**src/rtl/initialization_sequence_controller.sv**
```systemverilog
`default_nettype none
// ============================================================================
//  Module      : initialization_sequence_controller
//  Description : Host-write sequencer for the 8259A control logic. Detects
//                completed CPU writes, classifies each one as ICW1..ICW4 or
//                OCW1..OCW3, and walks the ICW1->ICW2->[ICW3]->[ICW4]
//                initialization sequence.
//  Ports       : clock, reset            - system clock, sync active-high reset
//                chip_select_n           - CS#, active low
//                write_enable_n          - WR#, active low
//                address                 - A0
//                data_bus_in[7:0]        - CPU data
//                internal_data_bus[7:0]  - byte of the last committed write
//                write_initial_command_word_1..4   - 1-cycle ICW strobes
//                write_operation_control_word_1..3 - 1-cycle OCW strobes
//                in_initialization       - high from reset/ICW1 until READY
//                initialization_complete - high in READY only
//  Revision    : 1.0 - initial release
// ============================================================================
module initialization_sequence_controller (
    input  logic       clock,
    input  logic       reset,
    input  logic       chip_select_n,
    input  logic       write_enable_n,
    input  logic       address,
    input  logic [7:0] data_bus_in,
    output logic [7:0] internal_data_bus,
    output logic       write_initial_command_word_1,
    output logic       write_initial_command_word_2,
    output logic       write_initial_command_word_3,
    output logic       write_initial_command_word_4,
    output logic       write_operation_control_word_1,
    output logic       write_operation_control_word_2,
    output logic       write_operation_control_word_3,
    output logic       in_initialization,
    output logic       initialization_complete
);

    typedef enum logic [2:0] {
        ST_UNINIT = 3'd0,
        ST_ICW2   = 3'd1,
        ST_ICW3   = 3'd2,
        ST_ICW4   = 3'd3,
        ST_READY  = 3'd4
    } state_t;

    state_t     r_state;
    logic       r_req;
    logic       r_cap_a0;
    logic [7:0] r_cap_data;
    logic       r_sngl;
    logic       r_ic4;

    logic       w_req;
    logic       w_commit;
    logic       w_is_icw1;

    assign w_req     = ~chip_select_n & ~write_enable_n;
    // A write takes effect only when it ends, so data may settle while held.
    assign w_commit  = r_req & ~w_req;
    assign w_is_icw1 = ~r_cap_a0 & r_cap_data[4];

    always_ff @(posedge clock) begin
        if (reset) begin
            r_state                        <= ST_UNINIT;
            r_req                          <= 1'b0;
            r_cap_a0                       <= 1'b0;
            r_cap_data                     <= 8'h00;
            r_sngl                         <= 1'b0;
            r_ic4                          <= 1'b0;
            internal_data_bus              <= 8'h00;
            write_initial_command_word_1   <= 1'b0;
            write_initial_command_word_2   <= 1'b0;
            write_initial_command_word_3   <= 1'b0;
            write_initial_command_word_4   <= 1'b0;
            write_operation_control_word_1 <= 1'b0;
            write_operation_control_word_2 <= 1'b0;
            write_operation_control_word_3 <= 1'b0;
            in_initialization              <= 1'b1;
            initialization_complete        <= 1'b0;
        end else begin
            r_req <= w_req;
            if (w_req) begin
                r_cap_a0   <= address;
                r_cap_data <= data_bus_in;
            end

            // Strobes are single-cycle by default.
            write_initial_command_word_1   <= 1'b0;
            write_initial_command_word_2   <= 1'b0;
            write_initial_command_word_3   <= 1'b0;
            write_initial_command_word_4   <= 1'b0;
            write_operation_control_word_1 <= 1'b0;
            write_operation_control_word_2 <= 1'b0;
            write_operation_control_word_3 <= 1'b0;

            if (w_commit) begin
                internal_data_bus <= r_cap_data;
                if (w_is_icw1) begin
                    // ICW1 restarts the sequence from any state.
                    write_initial_command_word_1 <= 1'b1;
                    r_sngl                       <= r_cap_data[1];
                    r_ic4                        <= r_cap_data[0];
                    r_state                      <= ST_ICW2;
                    in_initialization            <= 1'b1;
                    initialization_complete      <= 1'b0;
                end else begin
                    case (r_state)
                        ST_UNINIT: begin
                            r_state <= ST_UNINIT;
                        end
                        ST_ICW2: begin
                            if (r_cap_a0) begin
                                write_initial_command_word_2 <= 1'b1;
                                if (!r_sngl) begin
                                    r_state <= ST_ICW3;
                                end else if (r_ic4) begin
                                    r_state <= ST_ICW4;
                                end else begin
                                    r_state                 <= ST_READY;
                                    in_initialization       <= 1'b0;
                                    initialization_complete <= 1'b1;
                                end
                            end
                        end
                        ST_ICW3: begin
                            if (r_cap_a0) begin
                                write_initial_command_word_3 <= 1'b1;
                                if (r_ic4) begin
                                    r_state <= ST_ICW4;
                                end else begin
                                    r_state                 <= ST_READY;
                                    in_initialization       <= 1'b0;
                                    initialization_complete <= 1'b1;
                                end
                            end
                        end
                        ST_ICW4: begin
                            if (r_cap_a0) begin
                                write_initial_command_word_4 <= 1'b1;
                                r_state                      <= ST_READY;
                                in_initialization            <= 1'b0;
                                initialization_complete      <= 1'b1;
                            end
                        end
                        ST_READY: begin
                            if (r_cap_a0) begin
                                write_operation_control_word_1 <= 1'b1;
                            end else if (r_cap_data[3]) begin
                                write_operation_control_word_3 <= 1'b1;
                            end else begin
                                write_operation_control_word_2 <= 1'b1;
                            end
                        end
                        default: begin
                            r_state <= ST_UNINIT;
                        end
                    endcase
                end
            end
        end
    end

endmodule
`default_nettype wire

```
**config.mk**
```make
export PLATFORM = asap7
export DESIGN_NAME = initialization_sequence_controller
export DESIGN_NICKNAME = d
export VERILOG_FILES = /design/src/rtl/initialization_sequence_controller.sv
export SDC_FILE = /design/constraint.sdc
export NUM_CORES = 1
export LEC_CHECK = 0
export BUFFER_PORTS_ARGS = -buffer_cell BUFx2_ASAP7_75t_R
export CORE_MARGIN = 1
export CORE_UTILIZATION = 59
export CORNER = TC
export CTS_CLUSTER_SIZE = 30
export DETAILED_ROUTE_END_ITERATION = 8
export PLACE_DENSITY_LB_ADDON = 0.1
export SLEW_MARGIN = 20
export SYNTH_ARGS = -nofsm -noshare
export SYNTH_HDL_FRONTEND = slang
export SYNTH_SLANG_ARGS = --single-unit
```
**constraint.sdc**
```tcl
# times in ps, capacitances in fF
create_clock -name clock -period 400 [get_ports clock]
set_input_delay 20 -clock clock [delete_from_list [all_inputs] [get_ports clock]]
set_output_delay 20 -clock clock [all_outputs]
set_load 2 [all_outputs]
```
Yosys cells after proc, flatten, opt, wreduce, memory -nomap -nowiden

Cells that the tools add are included.

Word-level logic and storage cells: 72
Output and inout bits: 17
Bits of input ports: 13
Bits in registers: 32

Bitwise gates (word level): 12
Eq/ne operators: 9
Multiplexer cells: 25
Reductions and logical operators: 10

Operator list:

| cell                                                            | number |
|---|---|
| 3-bit two-way mux                                               | 6 |
| 1-bit two-way mux                                               | 16 |
| 4-bit OR reduction                                              | 4 |
| 3-bit inequality test, second input constant                    | 4 |
| 3-bit one-hot mux with 4 select lines                           | 1 |
| 1-bit inverter                                                  | 9 |
| 3-bit by 2-bit == test with 1-bit output, second input constant | 2 |
| 1-bit one-hot mux with 3 select lines                           | 2 |
| 6-bit AND reduction                                             | 1 |
| 5-bit AND reduction                                             | 1 |
| 5-bit OR reduction                                              | 1 |
| 4-bit nonzero test                                              | 1 |
| 1-bit AND                                                       | 3 |
| 3-bit by 1-bit == test with 1-bit output, second input constant | 1 |
| 3-bit == test, second input constant                            | 1 |
| 2-bit inequality test, second input constant                    | 1 |
| 2-bit AND reduction                                             | 1 |
| 2-bit OR reduction                                              | 1 |

Logic depth before layout (Yosys ltp)

Gate-level depths: netlist (run 1).

Depth after elaboration: 6
Gate-level depth with buffers: 6
Gate-level depth less buffers: 5

Least setup slack after synthesis (run 1)

OpenSTA, ideal clock, no wires.

Kind: flip-flop to flip-flop
Start: register r_cap_a0
End: register r_state[1]
Arrival: 205.9 ps
Slack: 173.5 ps
Period minus slack after synthesis: 226.5 ps
Library setup time: 20.6 ps
Cell stages (with the launch flop): 7
Required time: 379.4 ps
Cells stage by stage: DFFHQNx1 BUFx3 AND2x2 AND3x1 OR3x2 OR4x1 AOI21x1

Longest elaborated chain between the ends: 4

Ends and longest elaborated chain:

| what                                                                                   | line | source |
|---|---|---|
| start: declaration                                                                     | 49   | `logic r_cap_a0;` |
| start signal: assignment                                                               | 84   | `r_cap_a0 <= address;` |
| 1-bit inverter                                                                         | 61   | `assign w_is_icw1 = ~r_cap_a0 & r_cap_data[4];` |
| 1-bit AND                                                                              | 61   |  |
| 3-bit inequality test (no source line) / 2-bit inequality test (equally long branches) | --   |  |
| 5-bit AND reduction (no source line)                                                   | --   |  |
| end signal: assignment                                                                 | 65   | `r_state <= ST_UNINIT;` |
| end signal: assignment                                                                 | 104  | `r_state <= ST_ICW2;` |
| end signal: assignment                                                                 | 110  | `r_state <= ST_UNINIT;` |
| end: declaration                                                                       | 47   | `state_t r_state;` |

Several ways; a longest one is shown, not always the timed one.
A chain may end at the register's enable or synchronous reset.

Worst setup path in the final report (run 1)

Start: register r_state[0]
End: register r_state[2]

Longest elaborated chain between the ends: 3

Ends and longest elaborated chain:

| what                                                                             | line | source |
|---|---|---|
| 3-bit by 1-bit == test with 1-bit output, or another cell as far along           | 108  | `case (r_state)` |
| 3-bit inequality test (no source line), or another cell as far along             | --   |  |
| 5-bit AND reduction (no source line) / 3-bit two-way mux (equally long branches) | --   |  |

Several ways; a longest one is shown, not always the timed one.

==> results.yml, run 1 <==
outcome:
  status: "complete, no violations"
logic_synthesis:
  async_flop_share: 0
  syn_inst: 152
  synth_area_per_cell_um2: 0.130
  synth_top_cell_area_share: 0.473
  yosysWarnings: 1
  synth.most_common_cell: "DFFHQNx1"
  yosys-top-cells-count: "DFFHQNx1 (32), INVx1 (30), NAND2x1 (20), OA211x2 (20)"
  seq_area_frac_synth: 0.473
  syn_area_um2: 19.7
  synthFlopType: "DFFHQNx1"
  syn-num-nets: 165
  ys_ff_latch: 32
  ys_types: 25
  synth_area_leaders: "DFFHQNx1 (47%), OA211x2 (12%), NAND2x1 (8.9%), INVx1 (6.7%), AND3x1 (3.5%)"
  yosysTopAreaCell: "DFFHQNx1"
critical_path:
  cp.required_ps: 439
  reg2reg_depth: 5
  r2r-start: "r_state[0]"
  rr_endpoint: "r_state[2]"
  crit_start: "r_state[0]"
  r2r_setup_slack_ps: 144
  start_kind: "flop"
  path_max_fanout: 8
  end_kind: "flop"
  worst-setup-path-type: "flop to flop"
  arrival_ps: 294
routing:
  drt_iter0_markers: 37
  drc: 0
  vias: 1410
  vias_per_cell: 6.08
  ant_nets: 0
  routedWlPerCell_um: 1.43
  routed_wirelength_um: 332
  first_pass_iters: 2
clock_tree:
  clk_latency_ps: 53
  cts_tree: "built"
  post_cts_resized: 0
  path_clk_slew_ps: 32
  cts_buffers: 5
  clock-sinks: 32
  htreeDepth: 2
  postCtsSetupBuffers: 0
  cts_buffer_depth: 2
  root_buffer: "BUFx2"
finish:
  finalNetCount: 202
  utilization: 0.733
  multi_input_comb_area_um2: 8.62
  seqCellArea_um2: 9.33
  drive_above_1_share: 0.395
  fillerInstances: 177
  area_delta_synth_final_pct: 20.5
  num_antenna_cells: 0
min_path:
  min_to: "r_cap_data[7]"
  hold_depth: 3
  worstHoldStart: "data_bus_in[7]"
  worstHoldPathType: "primary input to flop"
placed_design:
  globalplace.congestion: 0.526
  dp_hpwl_um: 245
  numPortBuffers: 29
floorplan:
  die_w_um: 7.78
  initial_core_util: 0.608
  core_um2: 32.5
  die_h_um: 7.78
  io-pin-count: 30
  die_area_um2: 60.6
  rows: 21
timing:
  maxSlewHeadroom: 0.570
  finalSetupTns_ps: 0
  finalHoldViolCount: 0
  tightest_slew_ps: 138
  period_needed_ps: 256
  fin_crit_sh: 0.639
  grt_setup_unrepaired: "false"
  slew_viol_final: 0
  fmax_mhz: 3910
  clock_skew_ps: 5.58
  setup_viol: 0
  whs_ps: 10.9
pwr:
  total_power_uw: 177
  powerDensity_mw_per_mm2: 7440
  peakVddDrop_mv: 3.91
  static-leakage-power_uw: 0.0212
run:
  cap_violations: 0
grt:
  grt_pass1_vias: 1354
  grt_start_max_net_pins: 24
  grt_pass1_wl_um: 566
  grt_overflow_total: 0
  track_usage: 0.0752
[where the power goes]
group / total, µW / internal, µW / switching [µW]
combinational: 20.5 / 10.5 / 10.1
sequential: 101 / 98.3 / 2.65
clock: 55.6 / 22.7 / 32.9
[what timing repair did]
item	4_1_cts	5_1_grt
endpoints found under the hold margin	8	0
endpoints found under the setup margin	0	0
hold buffers	7	0
[stage by stage]
| stage | cells | setup WS (ps) | instance area [µm²] |
|---|---|---|---|
| after CTS | 232 | 147 | 23.8 |
| after global routing | 232 | 137 | 23.8 |
| after global placement | 217 | 156 | 22.6 |
| final | 232 | 144 | 23.8 |
| after detailed placement | 217 | 149 | 22.6 |
| after floorplan | 152 | 174 | 19.7 |
[worst max-delay path: stages, from the launching register on]
cell and delay, ps:
DFFHQNx1 83, NAND2x1 32, AOI211x1 18, OR3x2 51
OR4x1 44, AOI21x1 13
[cells by family after synthesis]
| logic type | share of synthesized area |
|---|---|
| AO/OA/AOI/OAI | 0.194 |
| AND/OR/NAND/NOR | 0.236 |
| buffers and inverters | 0.0902 |
| adder cells (fa/ha/maj) | 0.00665 |
| flip-flops | 0.473 |
[layout by cell type, fill, tap and decap left out, types with 2 or more instances in the layout]
cell type | netlist | layout
NAND2x1 | 20 | 20
AND2x2 | 3 | 3
INVx1 | 30 | 30
AO21x1 | 4 | 4
BUFx4f | 0 | 2
AND3x1 | 8 | 8
DFFHQNx1 | 32 | 32
OA211x2 | 20 | 20
NOR2x1 | 2 | 2
BUFx2 | 4 | 41
AOI21x1 | 4 | 4
OR4x1 | 3 | 3
OR3x1 | 8 | 8
[worst max path at each step]
| stage | depth (start not counted) | endpoint | slack [ps] |
|---|---|---|---|
| detailed placement | 5 | r_state[1] | 149 |
| CTS | 5 | r_state[1] | 147 |
| floorplan | 6 | r_state[1] | 174 |
| global placement | 5 | r_state[1] | 156 |
| global route | 5 | r_state[1] | 137 |
| finish | 5 | r_state[2] | 144 |
[area by class of cell]
type                    count  area share
clock buffers               7      0.0251
flip-flops and latches     32       0.392
repair buffers             36       0.110
clock inverters             1     0.00307
inverters                  30      0.0552
multi-input cells          84       0.362
well taps                  42      0.0515
[per-layer routing]
metal / part of all wire / global-route usage / wire length [µm] / vias to the layer above
M7: 0 / 0 / 0 / -
M6: 0 / 0 / 0 / 0
M5: 0.054 / 0.0371 / 18 / 0
M4: 0.096 / 0.0427 / 32 / 25
M3: 0.48 / 0.151 / 160 / 79
M2: 0.36 / 0.140 / 121 / 727
M1: - / - / - / 579
[registers in the layout (all words and copies together) (netlist names)]
| register | cells |
|---|---|
| write_operation_control_word_3 | 1 |
| write_operation_control_word_2 | 1 |
| write_initial_command_word_1 | 1 |
| r_ic4 | 1 |
| write_initial_command_word_3 | 1 |
| r_state | 3 |
| r_req | 1 |
| r_cap_a0 | 1 |
| initialization_complete | 1 |
| r_sngl | 1 |
| write_operation_control_word_1 | 1 |
| r_cap_data | 8 |
| write_initial_command_word_2 | 1 |
| in_initialization | 1 |
| internal_data_bus | 8 |
| write_initial_command_word_4 | 1 |
Note: power is estimated with default switching activity, not from simulation.
==> run 2: changes to the inputs <==
--- a/config.mk
+++ b/config.mk
@@ -7,7 +7,7 @@
 export LEC_CHECK = 0
 export BUFFER_PORTS_ARGS = -buffer_cell BUFx2_ASAP7_75t_R
 export CORE_MARGIN = 1
-export CORE_UTILIZATION = 59
+export CORE_UTILIZATION = 49
 export CORNER = TC
 export CTS_CLUSTER_SIZE = 30
 export DETAILED_ROUTE_END_ITERATION = 8
==> constraint.sdc (replaced) <==
# times in ps, capacitances in fF
create_clock -name clock -period 210 [get_ports clock]
set_input_delay 10.5 -clock clock [delete_from_list [all_inputs] [get_ports clock]]
set_output_delay 10.5 -clock clock [all_outputs]
set_load 2 [all_outputs]
==> results.yml, run 2 (synthesis gave the netlist of run 1 again) <==
run:
  cap_violations: 0
routing:
  routedWlPerCell_um: 1.29
  drt_iter0_markers: 25
  first_pass_iters: 2
  ant_nets: 0
  vias: 1475
  drc: 0
  routed_wirelength_um: 342
  vias_per_cell: 5.57
clock_tree:
  root_buffer: "BUFx2"
  clk_latency_ps: 52
  cts_buffers: 5
  path_clk_slew_ps: 30
  cts_tree: "built"
  cts_buffer_depth: 2
  htreeDepth: 2
  clock-sinks: 32
timing:
  maxSlewHeadroom: 0.845
  fin_crit_sh: 1.05
  tightest_slew_ps: 49.7
  slew_viol_final: 0
  setup_viol: 3
  whs_ps: 2.80
  grt_setup_unrepaired: "true"
  fmax_mhz: 4530
  period_needed_ps: 221
  setup_slack_ps: -10.7
  finalHoldViolCount: 0
  clock_skew_ps: 4.94
finish:
  drive_above_1_share: 0.493
  final_cell_mix: "BUFx2 (45), DFFHQNx1 (31), INVx1 (28)"
  area_delta_synth_final_pct: 34.2
  reg.largest.list: "internal_data_bus (8), r_cap_data (8), r_state (3)"
  seqCellArea_um2: 9.35
  multi_input_comb_area_um2: 8.68
  finalNetCount: 231
  instances_no_fill: 265
  num_antenna_cells: 0
  final_common_cell: "BUFx2"
  fillerInstances: 223
grt:
  track_usage: 0.0676
  grt_start_max_net_pins: 23
  grt_pass1_vias: 1483
  grt_overflow_total: 0
  grt_pass1_wl_um: 593
placed_design:
  numPlacedInstances: 243
  dp_slack_ps: -13.1
  numPortBuffers: 29
  globalplace.congestion: 0.493
  dp_hpwl_um: 259
floorplan:
  io-pin-count: 30
  die_area_um2: 69.6
  rows: 23
  die_w_um: 8.34
  initial_core_util: 0.503
  die_h_um: 8.34
  core_um2: 39.2
pwr:
  peakVddDrop_mv: 4.18
  static-leakage-power_uw: 0.0258
  powerDensity_mw_per_mm2: 13100
  total_power_uw: 347
outcome:
  status: "finished with violations"
  violations: "setup timing"
min_path:
  worstHoldPathType: "primary input to flop"
  hold_depth: 3
critical_path:
  crit_path_cell_trace: "AND2x2 > AND3x1 > OR3x2 > OR4x1 > AOI21x1"
  start_kind: "flop"
  path_max_fanout: 5
  arrival_ps: 259
  critical-path-max-stage-delay_ps: 65
  slowest_stage: "DFFHQNx1"
  end_kind: "flop"
  r2r_setup_slack_ps: -11
  reg2reg_depth: 5
  cp.required_ps: 248
  worst-setup-path-type: "flop to flop"
==> run 2: cell count changes in the layout (fill, tap and decap cells not counted), sizes merged <==
cell / change
BUF: +29
==> run 2: per-layer routing <==
| layer | routed length, µm | GRT usage | vias up |
|---|---|---|---|
| M3 | 166 | 0.135 | 63 |
| M7 | 0 | 0 | - |
| M5 | 20 | 0.0343 | 0 |
| M6 | 0 | 0 | 0 |
| M1 | - | - | 637 |
| M2 | 122 | 0.126 | 754 |
| M4 | 33 | 0.0375 | 21 |
==> run 2: final cells by class <==
cell class,instances,area share
tap,46,0.0507
sequential,32,0.353
clock inverter,1,0.00275
clock buffer,7,0.0226
timing repair buffer,65,0.193
inverter,30,0.0507
multi-input combinational,84,0.328
==> run 2: path summary, 6_finish.rpt <==
kind | from | endpoint
max | r_cap_a0 | r_state[1]
min | write_enable_n | r_cap_data[0]
max reg2reg | r_cap_a0 | r_state[1]
min reg2reg | initialization_complete | initialization_complete
==> run 2: power by group <==
part | switching [µW] | internal, µW
combinational | 22.2 | 27.7
clock | 62.0 | 43.3
sequential | 4.17 | 187
==> run 2: critical path, delay by kind of cell (launching register included) <==
| kind | cells | cell delay, ps |
|---|---|---|
| flip-flops | 1 | 65 |
| AND/OR/NAND/NOR | 4 | 128 |
| AO/OA/AOI/OAI | 1 | 14 |
==> run 2: what timing repair did <==
action / in CTS / in global routing
hold endpoints to repair: 9 / 4
hold buffers: 7 / 4
setup endpoints to repair: 4 / 5
pin swaps: 7 / 2
resized for setup: 0 / 1
setup buffers: 2 / 1
==> run 2: stage by stage <==
step | TNS (ps) | utilization | cell area, µm²
finish | -23.1 | 0.675 | 26.5
global route | -52.6 | 0.675 | 26.5
CTS | -17.8 | 0.665 | 26.1
detailed placement | -28.3 | 0.630 | 24.7
global placement | -16.2 | 0.630 | 24.7
floorplan | -31.1 | - | 19.8
==> run 3: changes to the inputs <==
--- a/config.mk
+++ b/config.mk
@@ -7,8 +7,9 @@
 export LEC_CHECK = 0
 export BUFFER_PORTS_ARGS = -buffer_cell BUFx2_ASAP7_75t_R
 export CORE_MARGIN = 1
-export CORE_UTILIZATION = 49
+export CORE_UTILIZATION = 51
 export CORNER = TC
+export CTS_BUF_LIST = BUFx4_ASAP7_75t_R
 export CTS_CLUSTER_SIZE = 30
 export DETAILED_ROUTE_END_ITERATION = 8
 export PLACE_DENSITY_LB_ADDON = 0.1
==> results.yml, run 3 (synthesis gave the netlist of run 1 again) <==
critical_path:
  crit_path_cell_trace: "NAND2x2 > AOI211x1 > OR3x2 > OR4x1 > AOI21x1"
  worst-path-buf-inv: 0
  arrival_ps: 263
  r2r-start: "r_state[1]"
  path_depth: 5
  start_kind: "flop"
  path_max_fanout: 5
  r2r_setup_slack_ps: -11
  rr_endpoint: "r_state[1]"
  cp.required_ps: 252
  slowest_stage: "DFFHQNx2"
  reg2reg_depth: 5
  critical_path.top_delay_family: "simple AND/OR/NAND/NOR gates"
  critical-path-max-stage-delay_ps: 73
  end_kind: "flop"
  worst-setup-path-type: "flop to flop"
finish:
  final_common_cell: "BUFx2"
  fillerInstances: 199
  drive_above_1_share: 0.488
  area_delta_synth_final_pct: 34.2
  finalNetCount: 229
  reg.largest.list: "internal_data_bus (8), r_cap_data (8), r_state (3)"
  num_antenna_cells: 0
  final_cell_mix: "BUFx2 (38), DFFHQNx1 (31), INVx1 (28)"
placed_design:
  numPortBuffers: 29
  globalplace.congestion: 0.524
  dp_hpwl_um: 268
timing:
  setup_viol: 2
  tightest_slew_ps: 52.3
  slew_viol_final: 0
  grt_setup_unrepaired: "true"
  fmax_mhz: 4530
  period_needed_ps: 221
  clock_skew_ps: 3.12
  fin_crit_sh: 1.05
  setup_slack_ps: -10.8
  maxSlewHeadroom: 0.837
  finalHoldViolCount: 0
  whs_ps: 2.20
clock_tree:
  cts_buffer_depth: 2
  clock-sinks: 32
  cts_buffers: 5
  path_clk_slew_ps: 19
  clk_latency_ps: 54
  cts_tree: "built"
  htreeDepth: 2
  root_buffer: "BUFx4"
pwr:
  swShare: 0.246
  p_clk_frac: 0.325
  internal-power_uw: 270
  static-leakage-power_uw: 0.0262
  total_power_uw: 359
  seqPwrFrac: 0.535
  p_sw_uw: 88.3
  peakVddDrop_mv: 3.94
  powerDensity_mw_per_mm2: 13500
  comb_power_share: 0.140
floorplan:
  die_h_um: 8.22
  io-pin-count: 30
  die_w_um: 8.22
  core_um2: 36.6
  die_area_um2: 67.6
  initial_core_util: 0.539
  rows: 22
routing:
  vias: 1485
  routed_wirelength_um: 347
  drc: 0
  m4WireLength_um: 30
  vias_per_cell: 5.69
  highest_layer: "M5"
  first_pass_iters: 2
  wl_m2_um: 124
  ant_nets: 0
  drt_iter0_markers: 27
  routedWlPerCell_um: 1.33
  route.m3.wl_um: 176
grt:
  track_usage: 0.0686
  grt_overflow_total: 0
  grt_pass1_vias: 1479
  grt_start_max_net_pins: 23
  grt_pass1_wl_um: 574
min_path:
  worstHoldPathType: "primary input to flop"
  min_to: "initialization_complete"
  worstHoldStart: "reset"
  hold_depth: 4
outcome:
  violations: "setup timing"
  status: "finished with violations"
run:
  cap_violations: 0
[run 3: worst min-delay path, cell delays in order]
cell	delay [ps]
BUFx2	13
BUFx2	19
AO21x1	18
AOI21x1	9
[run 3: timing repair]
item                       in CTS  in global routing
pin swaps                       7                  1
setup buffers                   2                  1
cloned                          0                  0
hold endpoints to repair       10                  0
setup endpoints to repair       4                  5
resized for setup               0                  2
hold buffers                    9                  0
[run 3: final cells by class]
class	count	area, µm²	share of cell area
multi-input cells	84	8.73	0.330
clock buffers	6	0.612	0.0231
clock inverters	2	0.146	0.00551
well taps	44	1.28	0.0485
inverters	30	1.34	0.0507
flip-flops and latches	32	9.35	0.353
repair buffers	63	5.02	0.189
[run 3: through the flow]
stage / cell area (µm²) / TNS, ps / std cells / utilization / setup WS [ps]
after floorplan: 19.8 / -31.1 / 152 / - / -15.3
after global placement: 24.7 / -18.1 / 241 / 0.676 / -9.83
after detailed placement: 24.7 / -31.0 / 241 / 0.676 / -13.3
after CTS: 26.3 / -18.5 / 260 / 0.720 / -10.5
after global routing: 26.5 / -39.0 / 261 / 0.724 / -15.7
final: 26.5 / -20.8 / 261 / 0.724 / -10.8
[run 3: power by group through the flow]
stage | combinational [µW] | clock, µW | sequential [µW]
final | 50.1 | 117 | 192
after global routing | 52.5 | 122 | 192
after CTS | 49.2 | 118 | 192
after detailed placement | 45.3 | 0 | 199
after global placement | 44.8 | 0 | 199
after floorplan | 29.7 | 0 | 198
[run 3: worst max path at each step]
stage / to / start
2_1_floorplan: r_state[2] / r_state[1]
3_3_place_gp: r_state[2] / r_state[1]
3_5_place_dp: r_state[2] / r_state[0]
4_1_cts: r_state[1] / r_state[1]
5_1_grt: r_state[1] / r_state[1]
6_report: r_state[1] / r_state[1]
[run 3: metal layers]
metal,global-route usage,up-vias
M1,-,633
M4,0.0362,18
M7,0,-
M3,0.143,65
M2,0.123,769
M6,0,0
M5,0.0335,0
